This design was run with a modified .lib file in place of the original IHP SG13G2 PDK's. Gate delays, capacitances and power were changed (see the excerpt below), so these are not the results of the original IHP SG13G2. The PDK's .lef, .gds and wire RC files are unchanged.

--- src/rtl/regfile_sb_if.sv ---
// Read, issue and write-back signals between decode/write-back and the register file.
interface regfile_sb_if #(
  parameter int unsigned DATA_W = 32,
  parameter int unsigned ADDR_W = 5
);
  logic [ADDR_W-1:0] rs;
  logic [ADDR_W-1:0] rt;
  logic [DATA_W-1:0] o_A;
  logic [DATA_W-1:0] o_B;
  logic              busy_A;
  logic              busy_B;
  logic              issue_en;
  logic [ADDR_W-1:0] issue_rd;
  logic              issue_ok;
  logic              wb_en;
  logic [ADDR_W-1:0] wb_rd;
  logic [DATA_W-1:0] W;

  // Pipeline side: drives addresses, issue requests and write-back.
  modport master (
    output rs, rt, issue_en, issue_rd, wb_en, wb_rd, W,
    input  o_A, o_B, busy_A, busy_B, issue_ok
  );

  // Register file side.
  modport slave (
    input  rs, rt, issue_en, issue_rd, wb_en, wb_rd, W,
    output o_A, o_B, busy_A, busy_B, issue_ok
  );
endinterface

--- src/rtl/regfile_sb.sv ---
// Register file with hardwired-zero r0, optional write-back bypass and a
// per-register pending-write scoreboard for RAW detection and WAW throttling.
module regfile_sb #(
  parameter int unsigned DATA_W = 32,
  parameter int unsigned ADDR_W = 5,
  parameter int unsigned BYPASS = 1,
  parameter int unsigned PEND_W = 2
) (
  input logic         clk,
  input logic         clr,
  regfile_sb_if.slave rf
);
  localparam int unsigned       NREG = 1 << ADDR_W;
  localparam logic [PEND_W-1:0] PMAX = '1;
  localparam logic [PEND_W-1:0] ONE  = PEND_W'(1);
  localparam bit                BYP  = (BYPASS != 0);

  logic [DATA_W-1:0] regs    [NREG];
  logic [PEND_W-1:0] cnt     [NREG];
  logic [PEND_W-1:0] cnt_nxt [NREG];
  logic              wb_hit_a;
  logic              wb_hit_b;

  // Read port A: zero for r0, forwarded write-back data, else storage.
  always_comb begin
    wb_hit_a  = rf.wb_en && (rf.wb_rd == rf.rs);
    rf.o_A    = '0;
    rf.busy_A = 1'b0;
    if (rf.rs != '0) begin
      rf.o_A = (BYP && wb_hit_a) ? rf.W : regs[rf.rs];
      if (BYP) begin
        // A retiring write-back clears one pending write in the same cycle.
        rf.busy_A = (cnt[rf.rs] > ONE) || ((cnt[rf.rs] == ONE) && !wb_hit_a);
      end else begin
        rf.busy_A = (cnt[rf.rs] != '0);
      end
    end
  end

  // Read port B: identical to port A on rt.
  always_comb begin
    wb_hit_b  = rf.wb_en && (rf.wb_rd == rf.rt);
    rf.o_B    = '0;
    rf.busy_B = 1'b0;
    if (rf.rt != '0) begin
      rf.o_B = (BYP && wb_hit_b) ? rf.W : regs[rf.rt];
      if (BYP) begin
        rf.busy_B = (cnt[rf.rt] > ONE) || ((cnt[rf.rt] == ONE) && !wb_hit_b);
      end else begin
        rf.busy_B = (cnt[rf.rt] != '0);
      end
    end
  end

  // Issue accept: refuse only a saturated counter with no same-cycle retire.
  always_comb begin
    rf.issue_ok = rf.issue_en &&
                  ((rf.issue_rd == '0) ||
                   (cnt[rf.issue_rd] != PMAX) ||
                   (rf.wb_en && (rf.wb_rd == rf.issue_rd)));
  end

  // Scoreboard next state: +1 on accepted issue, -1 on retire of a nonzero count.
  always_comb begin
    for (int unsigned r = 0; r < NREG; r++) begin
      cnt_nxt[r] = cnt[r];
      if (r != 0) begin
        case ({rf.issue_ok && (rf.issue_rd == ADDR_W'(r)),
               rf.wb_en && (rf.wb_rd == ADDR_W'(r)) && (cnt[r] != '0)})
          2'b10:   cnt_nxt[r] = cnt[r] + ONE;
          2'b01:   cnt_nxt[r] = cnt[r] - ONE;
          default: cnt_nxt[r] = cnt[r];
        endcase
      end
    end
  end

  // Storage and scoreboard update; clr wipes everything and blocks this edge's writes.
  always_ff @(posedge clk) begin
    if (clr) begin
      for (int unsigned r = 0; r < NREG; r++) begin
        regs[r] <= '0;
        cnt[r]  <= '0;
      end
    end else begin
      if (rf.wb_en && (rf.wb_rd != '0)) begin
        regs[rf.wb_rd] <= rf.W;
      end
      for (int unsigned r = 0; r < NREG; r++) begin
        cnt[r] <= cnt_nxt[r];
      end
    end
  end
endmodule

--- src/flat_wrapper.sv ---
// flat-port wrapper written by rule: the top's interface ports become plain ports
module regfile_sb_flat 
#(
  parameter int unsigned DATA_W = 32,
  parameter int unsigned ADDR_W = 5,
  parameter int unsigned BYPASS = 1,
  parameter int unsigned PEND_W = 2
)
  (clk, clr, rf_rs, rf_rt, rf_issue_en, rf_issue_rd, rf_wb_en, rf_wb_rd, rf_W, rf_o_A, rf_o_B, rf_busy_A, rf_busy_B, rf_issue_ok);
  regfile_sb_if #(.DATA_W(DATA_W), .ADDR_W(ADDR_W)) rf_i ();
  input logic clk;
  input logic clr;
  input wire logic [$bits(rf_i.rs)-1:0] rf_rs;
  input wire logic [$bits(rf_i.rt)-1:0] rf_rt;
  input wire logic [$bits(rf_i.issue_en)-1:0] rf_issue_en;
  input wire logic [$bits(rf_i.issue_rd)-1:0] rf_issue_rd;
  input wire logic [$bits(rf_i.wb_en)-1:0] rf_wb_en;
  input wire logic [$bits(rf_i.wb_rd)-1:0] rf_wb_rd;
  input wire logic [$bits(rf_i.W)-1:0] rf_W;
  output wire logic [$bits(rf_i.o_A)-1:0] rf_o_A;
  output wire logic [$bits(rf_i.o_B)-1:0] rf_o_B;
  output wire logic [$bits(rf_i.busy_A)-1:0] rf_busy_A;
  output wire logic [$bits(rf_i.busy_B)-1:0] rf_busy_B;
  output wire logic [$bits(rf_i.issue_ok)-1:0] rf_issue_ok;
  assign rf_i.rs = rf_rs;
  assign rf_i.rt = rf_rt;
  assign rf_i.issue_en = rf_issue_en;
  assign rf_i.issue_rd = rf_issue_rd;
  assign rf_i.wb_en = rf_wb_en;
  assign rf_i.wb_rd = rf_wb_rd;
  assign rf_i.W = rf_W;
  assign rf_o_A = rf_i.o_A;
  assign rf_o_B = rf_i.o_B;
  assign rf_busy_A = rf_i.busy_A;
  assign rf_busy_B = rf_i.busy_B;
  assign rf_issue_ok = rf_i.issue_ok;
  regfile_sb #(.DATA_W(DATA_W), .ADDR_W(ADDR_W), .BYPASS(BYPASS), .PEND_W(PEND_W)) u_core (.clk(clk), .clr(clr), .rf(rf_i));
endmodule
--- config.mk ---
export PLATFORM = ihp-sg13g2
export DESIGN_NAME = regfile_sb_flat
export DESIGN_NICKNAME = d
export VERILOG_FILES = /design/src/rtl/regfile_sb_if.sv /design/src/rtl/regfile_sb.sv /design/src/flat_wrapper.sv
export SDC_FILE = /design/constraint.sdc
export NUM_CORES = 2
export LEC_CHECK = 0
export BUFFER_PORTS_ARGS = -buffer_cell sg13g2_buf_1
export CORE_AREA = 18 18 504 556
export CTS_CLUSTER_SIZE = 5
export DETAILED_ROUTE_END_ITERATION = 7
export DIE_AREA = 0 0 522 574
export LIB_FILES = /design/modified/sg13g2_stdcell_typ_1p20V_25C.lib
export SKIP_CTS_REPAIR_TIMING = 1
export SYNTH_ARGS = -nofsm -noshare
export SYNTH_HDL_FRONTEND = slang
export SYNTH_SLANG_ARGS = --single-unit
export TNS_END_PERCENT = 100
--- constraint.sdc ---
create_clock -name clk -period 2.6 [get_ports clk]
set_input_delay 0.78 -clock clk [delete_from_list [all_inputs] [get_ports clk]]
set_output_delay 0.78 -clock clk [all_outputs]
set_load 0.01 [all_outputs]
--- ihp-sg13g2_excerpts/config.mk ---
# From ihp-sg13g2/config.mk (excerpt)
# A value set with ?= is a default, which the design's own settings replace.
export DONT_USE_CELLS += \
sg13g2_lgcp_1 \
sg13g2_sighold \
sg13g2_slgcp_1 \
sg13g2_dfrbp_2
export IO_PLACER_V ?= Metal2
export IO_PLACER_H ?= Metal3
export MIN_ROUTING_LAYER    ?= Metal2
export MAX_ROUTING_LAYER    ?= Metal5
--- ihp-sg13g2_excerpts/tech.lef ---
# From ihp-sg13g2/lef/sg13g2_tech.lef (excerpt)
LAYER Metal2
  TYPE ROUTING ;
  DIRECTION VERTICAL ;
  PITCH 0.48 ;
  WIDTH 0.20 ;
END Metal2
LAYER Metal3
  TYPE ROUTING ;
  DIRECTION HORIZONTAL ;
  PITCH 0.42 ;
  WIDTH 0.20 ;
END Metal3
LAYER Metal4
  TYPE ROUTING ;
  DIRECTION VERTICAL ;
  PITCH 0.48 ;
  WIDTH 0.20 ;
END Metal4
LAYER Metal5
  TYPE ROUTING ;
  DIRECTION HORIZONTAL ;
  PITCH 0.42 ;
  WIDTH 0.20 ;
END Metal5
# From ihp-sg13g2/lef/sg13g2_stdcell.lef (excerpt)
SITE CoreSite
  CLASS CORE ;
  SIZE 0.48 BY 3.78 ;
END CoreSite
--- ihp-sg13g2_excerpts/setRC.tcl ---
# From ihp-sg13g2/setRC.tcl (excerpt)
# Resistance in kohm and capacitance in pF, per um of wire. Final timing uses extracted values instead.
set_layer_rc -layer Metal2 -resistance 2.53519E-03 -capacitance 1.69121E-04
set_layer_rc -layer Metal3 -resistance 1.54329E-03 -capacitance 1.82832E-04
set_layer_rc -layer Metal4 -resistance 6.31424E-04 -capacitance 1.66454E-04
set_layer_rc -layer Metal5 -resistance 6.84051E-04 -capacitance 8.57431E-05
set_wire_rc -signal -resistance 2.07259E-03 -capacitance 1.73072E-04
set_wire_rc -clock -resistance 2.48603E-03 -capacitance 1.44812E-04
--- ihp-sg13g2_excerpts/modified/cells.lib ---
/* modified .lib: these are not the original PDK's values */
/* Excerpt of the modified library that the flow read. Cells: for some kinds of gate, the type with
   the most instances after synthesis. Some cells of the worst setup path after synthesis are
   included. Some of that path's arcs have their delay table, with only the index points near the
   path's slews and loads. Of an arc's conditions, only those that set its delay on the path are
   kept. The other tables are samples, cut to their first index points. Everything else is left out.
   */
/* /design/modified/sg13g2_stdcell_typ_1p20V_25C.lib (modified) */
library (sg13g2_stdcell_typ_1p20V_25C) {
  delay_model : table_lookup;
  capacitive_load_unit (1,pf);
  leakage_power_unit : "1pW";
  time_unit : "1ns";
  voltage_unit : "1V";
  nom_voltage : 1.2;
  power_lut_template (POWER_7x7ds1) {
    variable_1 : input_transition_time;
    variable_2 : total_output_net_capacitance;
  }
  lu_table_template (TIMING_DELAY_7x7ds1) {
    variable_1 : input_net_transition;
    variable_2 : total_output_net_capacitance;
  }
  power_lut_template (passive_POWER_7x1ds1) {
    variable_1 : input_transition_time;
  }
  cell (sg13g2_a21oi_1) {
    area : 9.072;
    cell_leakage_power : 190.032;
    pin (Y) {
      direction : "output";
      function : "!((A1*A2)+B1)";
      timing () {
        related_pin : "A1";
        timing_sense : negative_unate;
        timing_type : combinational;
        cell_rise (TIMING_DELAY_7x7ds1) {
          index_1 ("0.0186, 0.0966");
          index_2 ("0.001, 0.0234, 0.039");
          values ( \
            "0.0436265, 0.166194, 0.249924", \
            "0.0675625, 0.196381, 0.280506" \
          );
        }
      }
    }
    pin (A1) {
      direction : "input";
      capacitance : 0.00280295;
      rise_capacitance : 0.00277691;
      fall_capacitance : 0.00282899;
    }
    pin (A2) {
      direction : "input";
      capacitance : 0.00283603;
      rise_capacitance : 0.00287911;
      fall_capacitance : 0.00279294;
    }
    pin (B1) {
      direction : "input";
      capacitance : 0.00267681;
      rise_capacitance : 0.00274238;
      fall_capacitance : 0.00261124;
    }
  }
  cell (sg13g2_and2_1) {
    area : 9.072;
    cell_leakage_power : 203.663;
    pin (X) {
      direction : "output";
      function : "(A*B)";
      timing () {
        related_pin : "A";
        timing_sense : positive_unate;
        timing_type : combinational;
        cell_rise (TIMING_DELAY_7x7ds1) {
          index_1 ("0.0186, 0.0966, 0.174");
          index_2 ("0.001, 0.0234");
          values ( \
            "0.0477342, 0.097259", \
            "0.0709108, 0.121136", \
            "0.0861199, 0.13694" \
          );
        }
      }
    }
    pin (A) {
      direction : "input";
      capacitance : 0.00264426;
      rise_capacitance : 0.00264614;
      fall_capacitance : 0.00264237;
    }
    pin (B) {
      direction : "input";
      capacitance : 0.00263756;
      rise_capacitance : 0.00269308;
      fall_capacitance : 0.00258205;
    }
  }
  cell (sg13g2_buf_1) {
    area : 7.2576;
    cell_leakage_power : 238.285;
    pin (X) {
      direction : "output";
      function : "A";
    }
    pin (A) {
      direction : "input";
      capacitance : 0.00244446;
      rise_capacitance : 0.00247615;
      fall_capacitance : 0.00241277;
    }
  }
  cell (sg13g2_buf_4) {
    area : 14.5152;
    pin (X) {
      direction : "output";
      function : "A";
      timing () {
        related_pin : "A";
        timing_sense : positive_unate;
        timing_type : combinational;
        cell_rise (TIMING_DELAY_7x7ds1) {
          index_1 ("0.0186, 0.0966");
          index_2 ("0.001, 0.0936");
          values ( \
            "0.0510211, 0.10546", \
            "0.0810446, 0.136335" \
          );
        }
      }
    }
    pin (A) {
      direction : "input";
      capacitance : 0.00399832;
      rise_capacitance : 0.00416794;
      fall_capacitance : 0.00382872;
    }
  }
  cell (sg13g2_dfrbpq_1) {
    area : 48.9888;
    cell_leakage_power : 821.931;
    pin (Q) {
      direction : "output";
      function : "IQ";
      timing () {
        related_pin : "CLK";
        timing_sense : non_unate;
        timing_type : rising_edge;
        cell_rise (TIMING_DELAY_7x7ds1) {
          index_1 ("0.0186, 0.0966");
          index_2 ("0.001, 0.0234");
          values ( \
            "0.14537, 0.206047", \
            "0.180311, 0.241523" \
          );
        }
      }
    }
    pin (CLK) {
      direction : "input";
      capacitance : 0.00396064;
      rise_capacitance : 0.00424617;
      fall_capacitance : 0.00362752;
      internal_power () {
        rise_power (passive_POWER_7x1ds1) {
          index_1 ("0.0186, 0.0966");
          values ( \
            "0.0112677, 0.0108737" \
          );
        }
      }
    }
    pin (D) {
      direction : "input";
      capacitance : 0.00203006;
      rise_capacitance : 0.00201563;
      fall_capacitance : 0.0020445;
    }
    pin (RESET_B) {
      direction : "input";
      capacitance : 0.00727392;
      rise_capacitance : 0.00728812;
      fall_capacitance : 0.00726208;
    }
    ff (IQ,IQN) {
      clear : "RESET_B'";
      clocked_on : "CLK";
      next_state : "D";
    }
  }
  cell (sg13g2_inv_1) {
    area : 5.4432;
    cell_leakage_power : 148.688;
    pin (Y) {
      direction : "output";
      function : "!(A)";
      timing () {
        related_pin : "A";
        timing_sense : negative_unate;
        timing_type : combinational;
        cell_rise (TIMING_DELAY_7x7ds1) {
          index_1 ("0.0186, 0.0966, 0.174");
          index_2 ("0.001, 0.0234, 0.039");
          values ( \
            "0.0224155, 0.0925376, 0.139669", \
            "0.0434184, 0.138843, 0.187853", \
            "0.0539106, 0.175523, 0.230248" \
          );
        }
      }
    }
    pin (A) {
      direction : "input";
      capacitance : 0.00306817;
      rise_capacitance : 0.00312354;
      fall_capacitance : 0.00301281;
    }
  }
  cell (sg13g2_mux4_1) {
    area : 38.1024;
    cell_leakage_power : 1246.13;
    pin (X) {
      direction : "output";
      function : "(A0*(!S0*!S1))+(A1*(S0*!S1))+(A2*(!S0*S1))+(A3*(S0*S1))";
      timing () {
        related_pin : "S0";
        timing_sense : negative_unate;
        timing_type : combinational;
        when : "(A2 * !A3 * S1)";
        cell_fall (TIMING_DELAY_7x7ds1) {
          index_1 ("0.0966, 0.174, 0.3294");
          index_2 ("0.001, 0.0234");
          values ( \
            "0.189887, 0.255337", \
            "0.210345, 0.275724", \
            "0.240447, 0.305671" \
          );
        }
      }
      internal_power () {
        related_pin : "S1";
        rise_power (POWER_7x7ds1) {
          index_1 ("0.0186, 0.0966");
          index_2 ("0.001, 0.0234");
          values ( \
            "0.00542862, 0.00564704", \
            "0.00564281, 0.00590736" \
          );
        }
      }
    }
    pin (A0) {
      direction : "input";
      capacitance : 0.0028937;
      rise_capacitance : 0.00293892;
      fall_capacitance : 0.00284848;
    }
    pin (A1) {
      direction : "input";
      capacitance : 0.00287013;
      rise_capacitance : 0.00291257;
      fall_capacitance : 0.0028277;
    }
    pin (A2) {
      direction : "input";
      capacitance : 0.00289229;
      rise_capacitance : 0.00293571;
      fall_capacitance : 0.00284887;
    }
    pin (A3) {
      direction : "input";
      capacitance : 0.00295652;
      rise_capacitance : 0.00299873;
      fall_capacitance : 0.00291431;
    }
    pin (S0) {
      direction : "input";
      capacitance : 0.00857873;
      rise_capacitance : 0.0102239;
      fall_capacitance : 0.00693358;
    }
    pin (S1) {
      direction : "input";
      capacitance : 0.00521877;
      rise_capacitance : 0.00527623;
      fall_capacitance : 0.00516131;
    }
  }
  cell (sg13g2_nand2_1) {
    area : 7.2576;
    cell_leakage_power : 116.181;
    pin (Y) {
      direction : "output";
      function : "!(A*B)";
      timing () {
        related_pin : "B";
        timing_sense : negative_unate;
        timing_type : combinational;
        cell_rise (TIMING_DELAY_7x7ds1) {
          index_1 ("0.0186, 0.0966");
          index_2 ("0.001, 0.0234, 0.039");
          values ( \
            "0.0156227, 0.0532398, 0.0787862", \
            "0.0308196, 0.0787491, 0.105028" \
          );
        }
      }
      internal_power () {
        related_pin : "B";
        rise_power (POWER_7x7ds1) {
          index_1 ("0.0186, 0.0966, 0.174");
          index_2 ("0.001, 0.0234");
          values ( \
            "0.00140025, 0.00150616", \
            "0.00129074, 0.00140844", \
            "0.00137425, 0.00136417" \
          );
        }
      }
    }
    pin (A) {
      direction : "input";
      capacitance : 0.00406916;
      rise_capacitance : 0.00412797;
      fall_capacitance : 0.00401035;
    }
    pin (B) {
      direction : "input";
      capacitance : 0.00419915;
      rise_capacitance : 0.0043654;
      fall_capacitance : 0.00403288;
    }
  }
  cell (sg13g2_nor2_1) {
    area : 7.2576;
    cell_leakage_power : 145.116;
    pin (Y) {
      direction : "output";
      function : "!(A+B)";
      timing () {
        related_pin : "A";
        timing_sense : negative_unate;
        timing_type : combinational;
        cell_rise (TIMING_DELAY_7x7ds1) {
          index_1 ("0.0186, 0.0966");
          index_2 ("0.001, 0.0234, 0.039");
          values ( \
            "0.0335583, 0.138334, 0.210157", \
            "0.0524885, 0.163232, 0.235297" \
          );
        }
      }
    }
    pin (A) {
      direction : "input";
      capacitance : 0.00395288;
      rise_capacitance : 0.00391583;
      fall_capacitance : 0.00398993;
    }
    pin (B) {
      direction : "input";
      capacitance : 0.00379478;
      rise_capacitance : 0.0038906;
      fall_capacitance : 0.00369894;
    }
  }
  cell (sg13g2_o21ai_1) {
    area : 9.072;
    cell_leakage_power : 259.612;
    pin (Y) {
      direction : "output";
      function : "!((A1+A2)*B1)";
      timing () {
        related_pin : "B1";
        timing_sense : negative_unate;
        timing_type : combinational;
        when : "(!A1 * A2)";
        cell_fall (TIMING_DELAY_7x7ds1) {
          index_1 ("0.0186, 0.0966, 0.174");
          index_2 ("0.001, 0.0234, 0.039");
          values ( \
            "0.0201515, 0.0827779, 0.125192", \
            "0.0338703, 0.108837, 0.15189", \
            "0.0411553, 0.131114, 0.177087" \
          );
        }
      }
    }
    pin (A1) {
      direction : "input";
      capacitance : 0.00330412;
      rise_capacitance : 0.0033949;
      fall_capacitance : 0.00321334;
    }
    pin (A2) {
      direction : "input";
      capacitance : 0.00327379;
      rise_capacitance : 0.00345699;
      fall_capacitance : 0.00309059;
    }
    pin (B1) {
      direction : "input";
      capacitance : 0.00314544;
      rise_capacitance : 0.00323363;
      fall_capacitance : 0.00305725;
    }
  }
  cell (sg13g2_or2_1) {
    area : 9.072;
    cell_leakage_power : 233.237;
    pin (X) {
      direction : "output";
      function : "(A+B)";
      timing () {
        related_pin : "A";
        timing_sense : positive_unate;
        timing_type : combinational;
        cell_rise (TIMING_DELAY_7x7ds1) {
          index_1 ("0.0186, 0.0966, 0.174");
          index_2 ("0.001, 0.0234");
          values ( \
            "0.062567, 0.135799", \
            "0.103819, 0.177631", \
            "0.130422, 0.205199" \
          );
        }
      }
    }
    pin (A) {
      direction : "input";
      capacitance : 0.00345625;
      rise_capacitance : 0.00344302;
      fall_capacitance : 0.00346947;
    }
    pin (B) {
      direction : "input";
      capacitance : 0.00321597;
      rise_capacitance : 0.00328854;
      fall_capacitance : 0.00314338;
    }
  }
  cell (sg13g2_tiehi) {
    area : 7.2576;
    cell_leakage_power : 160.843;
    pin (L_HI) {
      direction : "output";
      function : "1";
    }
  }
  cell (sg13g2_xor2_1) {
    area : 14.5152;
    cell_leakage_power : 338.215;
    pin (X) {
      direction : "output";
      function : "(A^B)";
      timing () {
        related_pin : "A";
        timing_sense : non_unate;
        timing_type : combinational;
        cell_rise (TIMING_DELAY_7x7ds1) {
          index_1 ("0.0186, 0.0966, 0.174");
          index_2 ("0.001, 0.0234");
          values ( \
            "0.0364102, 0.118214", \
            "0.0541506, 0.138736", \
            "0.065007, 0.156011" \
          );
        }
      }
    }
    pin (A) {
      direction : "input";
      capacitance : 0.00700923;
      rise_capacitance : 0.00709265;
      fall_capacitance : 0.00692579;
    }
    pin (B) {
      direction : "input";
      capacitance : 0.00626544;
      rise_capacitance : 0.00636446;
      fall_capacitance : 0.00616643;
    }
  }
}
# results with the modified .lib
* After elaboration in Yosys (flattened, before gate mapping)
Memory sizes are Yosys's and may differ from the RTL's.
Cells that the tools add are included.
** Storage, ports and cells
- Bits in registers :: 0
- Memory bits (writable) :: 1088
- Bits of input ports :: 56
- Output and inout port bits :: 67
- Memories :: 2
** Operators by class
- Add/sub/neg operators :: 62
- Order comparisons :: 2
- Equality and inequality tests :: 131
- Mux-type cells :: 78
- Bitwise logic cells :: 32
- Reductions and logical operators :: 143
** Memories
- u_core.regs :: words 32, bits a word 32, rd ports 2, clocked after Yosys merged registers in 0, wr ports 32, RTL line regfile_sb.sv:18 : logic [DATA_W-1:0] regs [NREG];
- u_core.cnt :: words 32, bits a word 2, rd ports 34, clocked after Yosys merged registers in 0, wr ports 32, RTL line regfile_sb.sv:19 : logic [PEND_W-1:0] cnt [NREG];
** Operator list (number)
- $eq A5 B5 Y1 const B :: 32
- $mux W32 :: 5
- $pmux W2 S2 :: 31
- $logic_and A1 B1 Y1 :: 100
- $eq A5 B4 Y1 const B :: 16
- $eq A2 B1 Y1 const B :: 33
- $mux W2 :: 32
- $add A2 B1 Y2 const B :: 31
- $eq A2 B2 Y1 const B :: 31
- $reduce_bool A2 Y1 :: 31
- $sub A2 B1 Y2 const B :: 31
- $eq A5 B3 Y1 const B :: 8
- $or A1 B1 Y1 :: 32
- $reduce_or A32 Y1 :: 1
- $eq A5 B2 Y1 const B :: 4
- $eq A5 B5 Y1 :: 3
- $reduce_bool A5 Y1 :: 3
- $eq A5 B1 Y1 const B :: 2
- $mux W1 :: 9
- $logic_not A5 Y1 :: 1
- $mux W5 :: 1
- $gt A2 B1 Y1 const B :: 2
- $logic_or A1 B1 Y1 :: 4
- $logic_not A1 Y1 :: 2
- 3 further kinds :: 3

* Depth between registers and ports, before layout
An unclocked memory read counts as a cell.
- Depth in word-level cells :: 9
- Mapped depth :: 12
- Mapped depth without buffers :: 7

* Worst setup path before layout
No wires, ideal clock.
- Path kind :: input to output
- Start point :: in rf_rt[0]
- End point :: out rf_o_B[16]
- Data arrival time :: 1703 ps
- Required time :: 1820 ps
- Slack :: 117 ps
- Cell stages on the path :: 9
- Buffers on the path :: 4
- Path through :: buf_4 > buf_4 > buf_4 > buf_2 > mux4_1 > mux4_1 > mux2_1 > nand2_1 > o21ai_1
** Between the ends
- Cells in the longest elaborated chain, start to end :: 4
- Elaborated cells between the ends (all ways) :: 6
- Those cells by class :: eq/ne: 1; mux: 2; reduce/logical: 2; memory: 1
** RTL lines
- start, declared :: RTL line flat_wrapper.sv:14 : input wire logic [$bits(rf_i.rt)-1:0] rf_rt;
- parallel branches: the longest is 3 deep, another holds $mem_v2 Z32 W32
- $mux W32 (*) :: RTL line regfile_sb.sv:45 : if (rf.rt != '0) begin
- end, declared :: RTL line flat_wrapper.sv:21 : output wire logic [$bits(rf_i.o_B)-1:0] rf_o_B;
Every way passes the cells marked *.

* Final worst setup path
- Start point :: in rf_rs[0]
- End point :: out rf_o_A[12]
** Between the ends
- Cells in the longest elaborated chain, start to end :: 4
- Elaborated cells between the ends (all ways) :: 6
- Those cells by class :: eq/ne: 1; mux: 2; reduce/logical: 2; memory: 1
** RTL lines
- start, declared :: RTL line flat_wrapper.sv:13 : input wire logic [$bits(rf_i.rs)-1:0] rf_rs;
- parallel branches: the longest is 3 deep, another holds $mem_v2 Z32 W32
- $mux W32 (*) :: RTL line regfile_sb.sv:29 : if (rf.rs != '0) begin
- end, declared :: RTL line flat_wrapper.sv:20 : output wire logic [$bits(rf_i.o_A)-1:0] rf_o_A;
Marked as above.

* The excerpt's cells in the synthesized netlist
** Cells by type
- nand2_1 :: number 1409, area 10226.0 µm²
- dfrbpq_1 :: number 1054, area 51634.2 µm²
- o21ai_1 :: number 822, area 7457.2 µm²
- mux4_1 :: number 538, area 20499.1 µm²
- buf_1 :: number 435, area 3157.1 µm²
- a21oi_1 :: number 422, area 3828.4 µm²
- inv_1 :: number 121, area 658.6 µm²
- nor2_1 :: number 96, area 696.7 µm²
- buf_4 :: number 69, area 1001.5 µm²
- xor2_1 :: number 28, area 406.4 µm²
- and2_1 :: number 27, area 244.9 µm²
- or2_1 :: number 10, area 90.7 µm²
- tiehi :: number 1, area 7.3 µm²
- types not in the excerpt (24) :: number 1534, area 16498.5 µm²
- total :: number 6566, area 116406.6 µm²

* Slew, load and delay along the worst setup path after synthesis
No wires, ideal clock.
** Start of the path
- Path kind :: input to output
- Input arrival :: 0.7800 ns
** Arcs
- buf_4 :: pins A -> X, transitions rise -> rise, slew at the input 0.0000 ns, load 0.0291 pF, arc delay 0.0603 ns, arrival at the output 0.8403 ns
- buf_4 :: pins A -> X, transitions rise -> rise, slew at the input 0.0325 ns, load 0.0466 pF, arc delay 0.0833 ns, arrival at the output 0.9236 ns
- buf_4 :: pins A -> X, transitions rise -> rise, slew at the input 0.0452 ns, load 0.0741 pF, arc delay 0.1045 ns, arrival at the output 1.0281 ns
- buf_2 :: pins A -> X, transitions rise -> rise, slew at the input 0.0640 ns, load 0.1022 pF, arc delay 0.1628 ns, arrival at the output 1.1909 ns
- mux4_1 :: pins S0 -> X, transitions rise -> fall, slew at the input 0.1556 ns, load 0.0028 pF, arc delay 0.2108 ns, arrival at the output 1.4017 ns
- mux4_1 :: pins A1 -> X, transitions fall -> fall, slew at the input 0.0319 ns, load 0.0030 pF, arc delay 0.1409 ns, arrival at the output 1.5426 ns
- mux2_1 :: pins A1 -> X, transitions fall -> fall, slew at the input 0.0353 ns, load 0.0040 pF, arc delay 0.0923 ns, arrival at the output 1.6349 ns
- nand2_1 :: pins B -> Y, transitions fall -> rise, slew at the input 0.0312 ns, load 0.0032 pF, arc delay 0.0220 ns, arrival at the output 1.6569 ns
- o21ai_1 :: pins B1 -> Y, transitions rise -> fall, slew at the input 0.0230 ns, load 0.0100 pF, arc delay 0.0464 ns, arrival at the output 1.7033 ns
** At the end point
- Data arrival time :: 1.7033 ns
- Required time :: 1.8200 ns
- Slack :: 0.1167 ns

# results with the modified .lib
==> flow_metrics.env <==
export IMPL_power_leakage_uw=21.0
export IMPL_finalInstanceArea_mm2=0.148
export IMPL_placed_area_mm2=0.132
export IMPL_tightestPinTransition_ps=770
export IMPL_power_uw=50900
export IMPL_crit_family="buffers and inverters"
export IMPL_critPathLaunchType="input pin"
export IMPL_worst_path_buf_inv=7
export IMPL_ant_nets=0
export IMPL_crit_arrival_ps=1850
export IMPL_synth_top_cells_by_area="dfrbpq_1 44%, mux4_1 18%, nand2_1 8.8%"
export IMPL_yosys_area_share_simple_pct=16.7
export IMPL_p_per_area_mw_per_mm2=344
export IMPL_drtIter0Drc=4467
export IMPL_numCtsBuffers=260
export IMPL_wl_um=332000
export IMPL_synth_cell_types=37
export IMPL_worst_path_max_delay_cell="a221oi_1"
export IMPL_drv_cap=0
export IMPL_status="finished, violations left"
export IMPL_post_route_drc_count=0
export IMPL_max_freq_mhz=380
export IMPL_nets=8628
export IMPL_synth_seq_cells=1054
export IMPL_multi_input_area_mm2=0.0574
export IMPL_syn_avg_cell_area_um2=17.7
export IMPL_cts_root_buf="buf_16"
export IMPL_grt_usage_pct=13.8
export IMPL_grt_antenna_before_repair=1
export IMPL_final_max_slew_viol_count=0
export IMPL_grt_start_max_net_pins=17
export IMPL_final_cell_mix="1397 x nand2_1, 1054 x dfrbpq_1, 1054 x tiehi, 831 x buf_1, 822 x o21ai_1"
export IMPL_initial_utilization_pct=44.6
export IMPL_crit_type="in2out"
export IMPL_synth_xor_area_share_pct=0.574
export IMPL_cts_sinks=1054
export IMPL_seq_area_mm2=0.0516
export IMPL_rows=142
export IMPL_final_hold_violation_count=0
export IMPL_insertion_delay_ps=320
export IMPL_cp_max_fo=7
export IMPL_layout_commonest_cell="nand2_1"
export IMPL_grt_overflow=0
export IMPL_synth_warnings=1
export IMPL_avgViaCountPerCell=6.69
export IMPL_gp_congestion=0.522
export IMPL_io_pins=123
export IMPL_cp_required_ps=1820
export IMPL_finalCritPeriodShare_pct=101
export IMPL_holdWs_ps=258
export IMPL_yosys_area_top_type="dfrbpq_1"
export IMPL_detail_route_wl_per_cell_um=38.6
export IMPL_fin_skew_ps=8.39
export IMPL_crit_chain="buf_16 -> buf_16 -> buf_2 -> nor2b_2 -> buf_8 -> a221oi_1 -> buf_1 -> o21ai_1 -> and4_1 -> a21oi_2 -> a21oi_2 -> buf_2 -> buf_2"
export IMPL_rsz0062_at_grt="true"
export IMPL_tapCellCount=0
export IMPL_grt_pass1_vias=55400
export IMPL_syn2layout_area_growth_pct=27.2
export IMPL_maxSlewHeadroom_pct=69.3
export IMPL_failed_checks="fanout limit, setup timing"
export IMPL_core_area_mm2=0.261
export IMPL_synth_comb_area_leader="multiplexers"
export IMPL_min_period_ps=2630
export IMPL_hp_class="reg2reg"
export IMPL_synth_compound_area_share_pct=11.5
export IMPL_fillers=13300
export IMPL_peakVddDrop_uv=12600
export IMPL_cts_tree="done"
export IMPL_fin_ws_ps=-31.8
export IMPL_fp_dieW_um=522
export IMPL_drt_pass1_iterations=5
export IMPL_dp_hpwl_um=253000
export IMPL_utilization_pct=56.8
export IMPL_synth_main_ff_cell="dfrbpq_1"
export IMPL_synthCells=6566
export IMPL_die_y_um=574
export IMPL_cp_common_cell="buf_2"
export IMPL_yosysTopAreaCellShare_pct=44.4
export IMPL_path_clk_slew_ps=20
export IMPL_muxShareOfSynthArea_pct=20.2
export IMPL_die_area_mm2=0.300
export IMPL_final_layout_size_suffix_gt1_share_pct=11.9
export IMPL_cp_slowest_stage_delay_ps=190
export IMPL_ctsHtreeMaxLevel=5
export IMPL_seq_area_frac_synth_pct=44.4
export IMPL_cts_buffer_depth=4
export IMPL_port_buffers=122
export IMPL_synthesis_area_mm2=0.116
export IMPL_grt_pass1_wl_um=470000
export IMPL_finalSetupViolations=11
export IMPL_cp_end_kind="output pin"
export IMPL_fanout_violations=2
export IMPL_vias=57500
-- path summary, 6_finish.rpt --
path                 startpoint                 end  slack [ps]  depth (start not counted)
max                    rf_rs[0]          rf_o_A[12]         -30                         13
min          u_core.regs[7][22]  u_core.regs[7][22]         260                          2
max reg2reg    u_core.cnt[1][0]    u_core.cnt[7][1]        1050                          9
min reg2reg  u_core.regs[7][22]  u_core.regs[7][22]         260                          2
-- worst register-to-register path: stages, from the launching register on --
cell and delay (ps):
dfrbpq_1 200, mux2_1 110, a221oi_1 160, or3_1 160, or4_2 120, buf_1 110, buf_1 120, buf_1 140
nand4_1 150, a221oi_1 150
-- area by class of cell --
type | instances | share of cell area, %
multi-input cells | 4593 | 38.8
tie cells | 1054 | 5.17
repair buffers | 1484 | 12.3
flip-flops and latches | 1054 | 34.9
inverters | 125 | 0.472
clock buffers | 274 | 8.37
diodes | 6 | 0.0221
-- kinds of logic (layout without fill, tap and decap cells) --
family | after synthesis | in the layout
AOI/OAI and AO/OA | 1415 | 1415
and+or+nand+nor | 2425 | 2425
DFF | 1054 | 1054
buffers and inverters | 918 | 1883
other | 1 | 1060
xor gates and xnor gates | 46 | 46
muxes | 707 | 707
-- cell usage after synthesis, types with 12 or more instances --
cell and count:
a21oi_1 422, a221oi_1 70, a22oi_1 93, and2_1 27
and4_1 12, buf_1 435, buf_2 278, buf_4 69
dfrbpq_1 1054, inv_1 121, mux2_1 169, mux4_1 538
nand2_1 1409, nand2b_1 704, nand3_1 34, nand4_1 15
nor2_1 96, nor2b_1 24, nor3_1 71, o21ai_1 822
xnor2_1 18, xor2_1 28
-- where the power goes --
group | internal [uW] | switching (uW)
logic | 1700 | 1770
clock network | 17400 | 7300
registers | 22600 | 74.1
total | 41700 | 9140
-- flip-flops by register name, indices dropped and copies added, names as in the netlist --
register / cells
u_core.cnt: 62
u_core.regs: 992
-- routing by layer --
layer	vias up	global-route usage, %	part of all wire [%]	routed length [um]
Metal1	27300	-	-	-
Metal2	27300	31.8	47	156000
Metal3	2782	23.2	46	152000
Metal4	59	0.960	6.9	22800
Metal5	-	0.0528	0.24	801
-- through the flow --
| step | TNS [ps] | worst slack, ps | std cells |
|---|---|---|---|
| 2_1_floorplan | 0 | 117 | 7619 |
| 3_3_place_gp | -7250 | -402 | 8204 |
| 3_5_place_dp | -7180 | -396 | 8204 |
| 4_1_cts | -7710 | -407 | 8478 |
| 5_1_grt | -1930 | -119 | 8584 |
| 6_report | -193 | -31.8 | 8590 |
No activity file was read; power rests on OpenSTA's default activity.
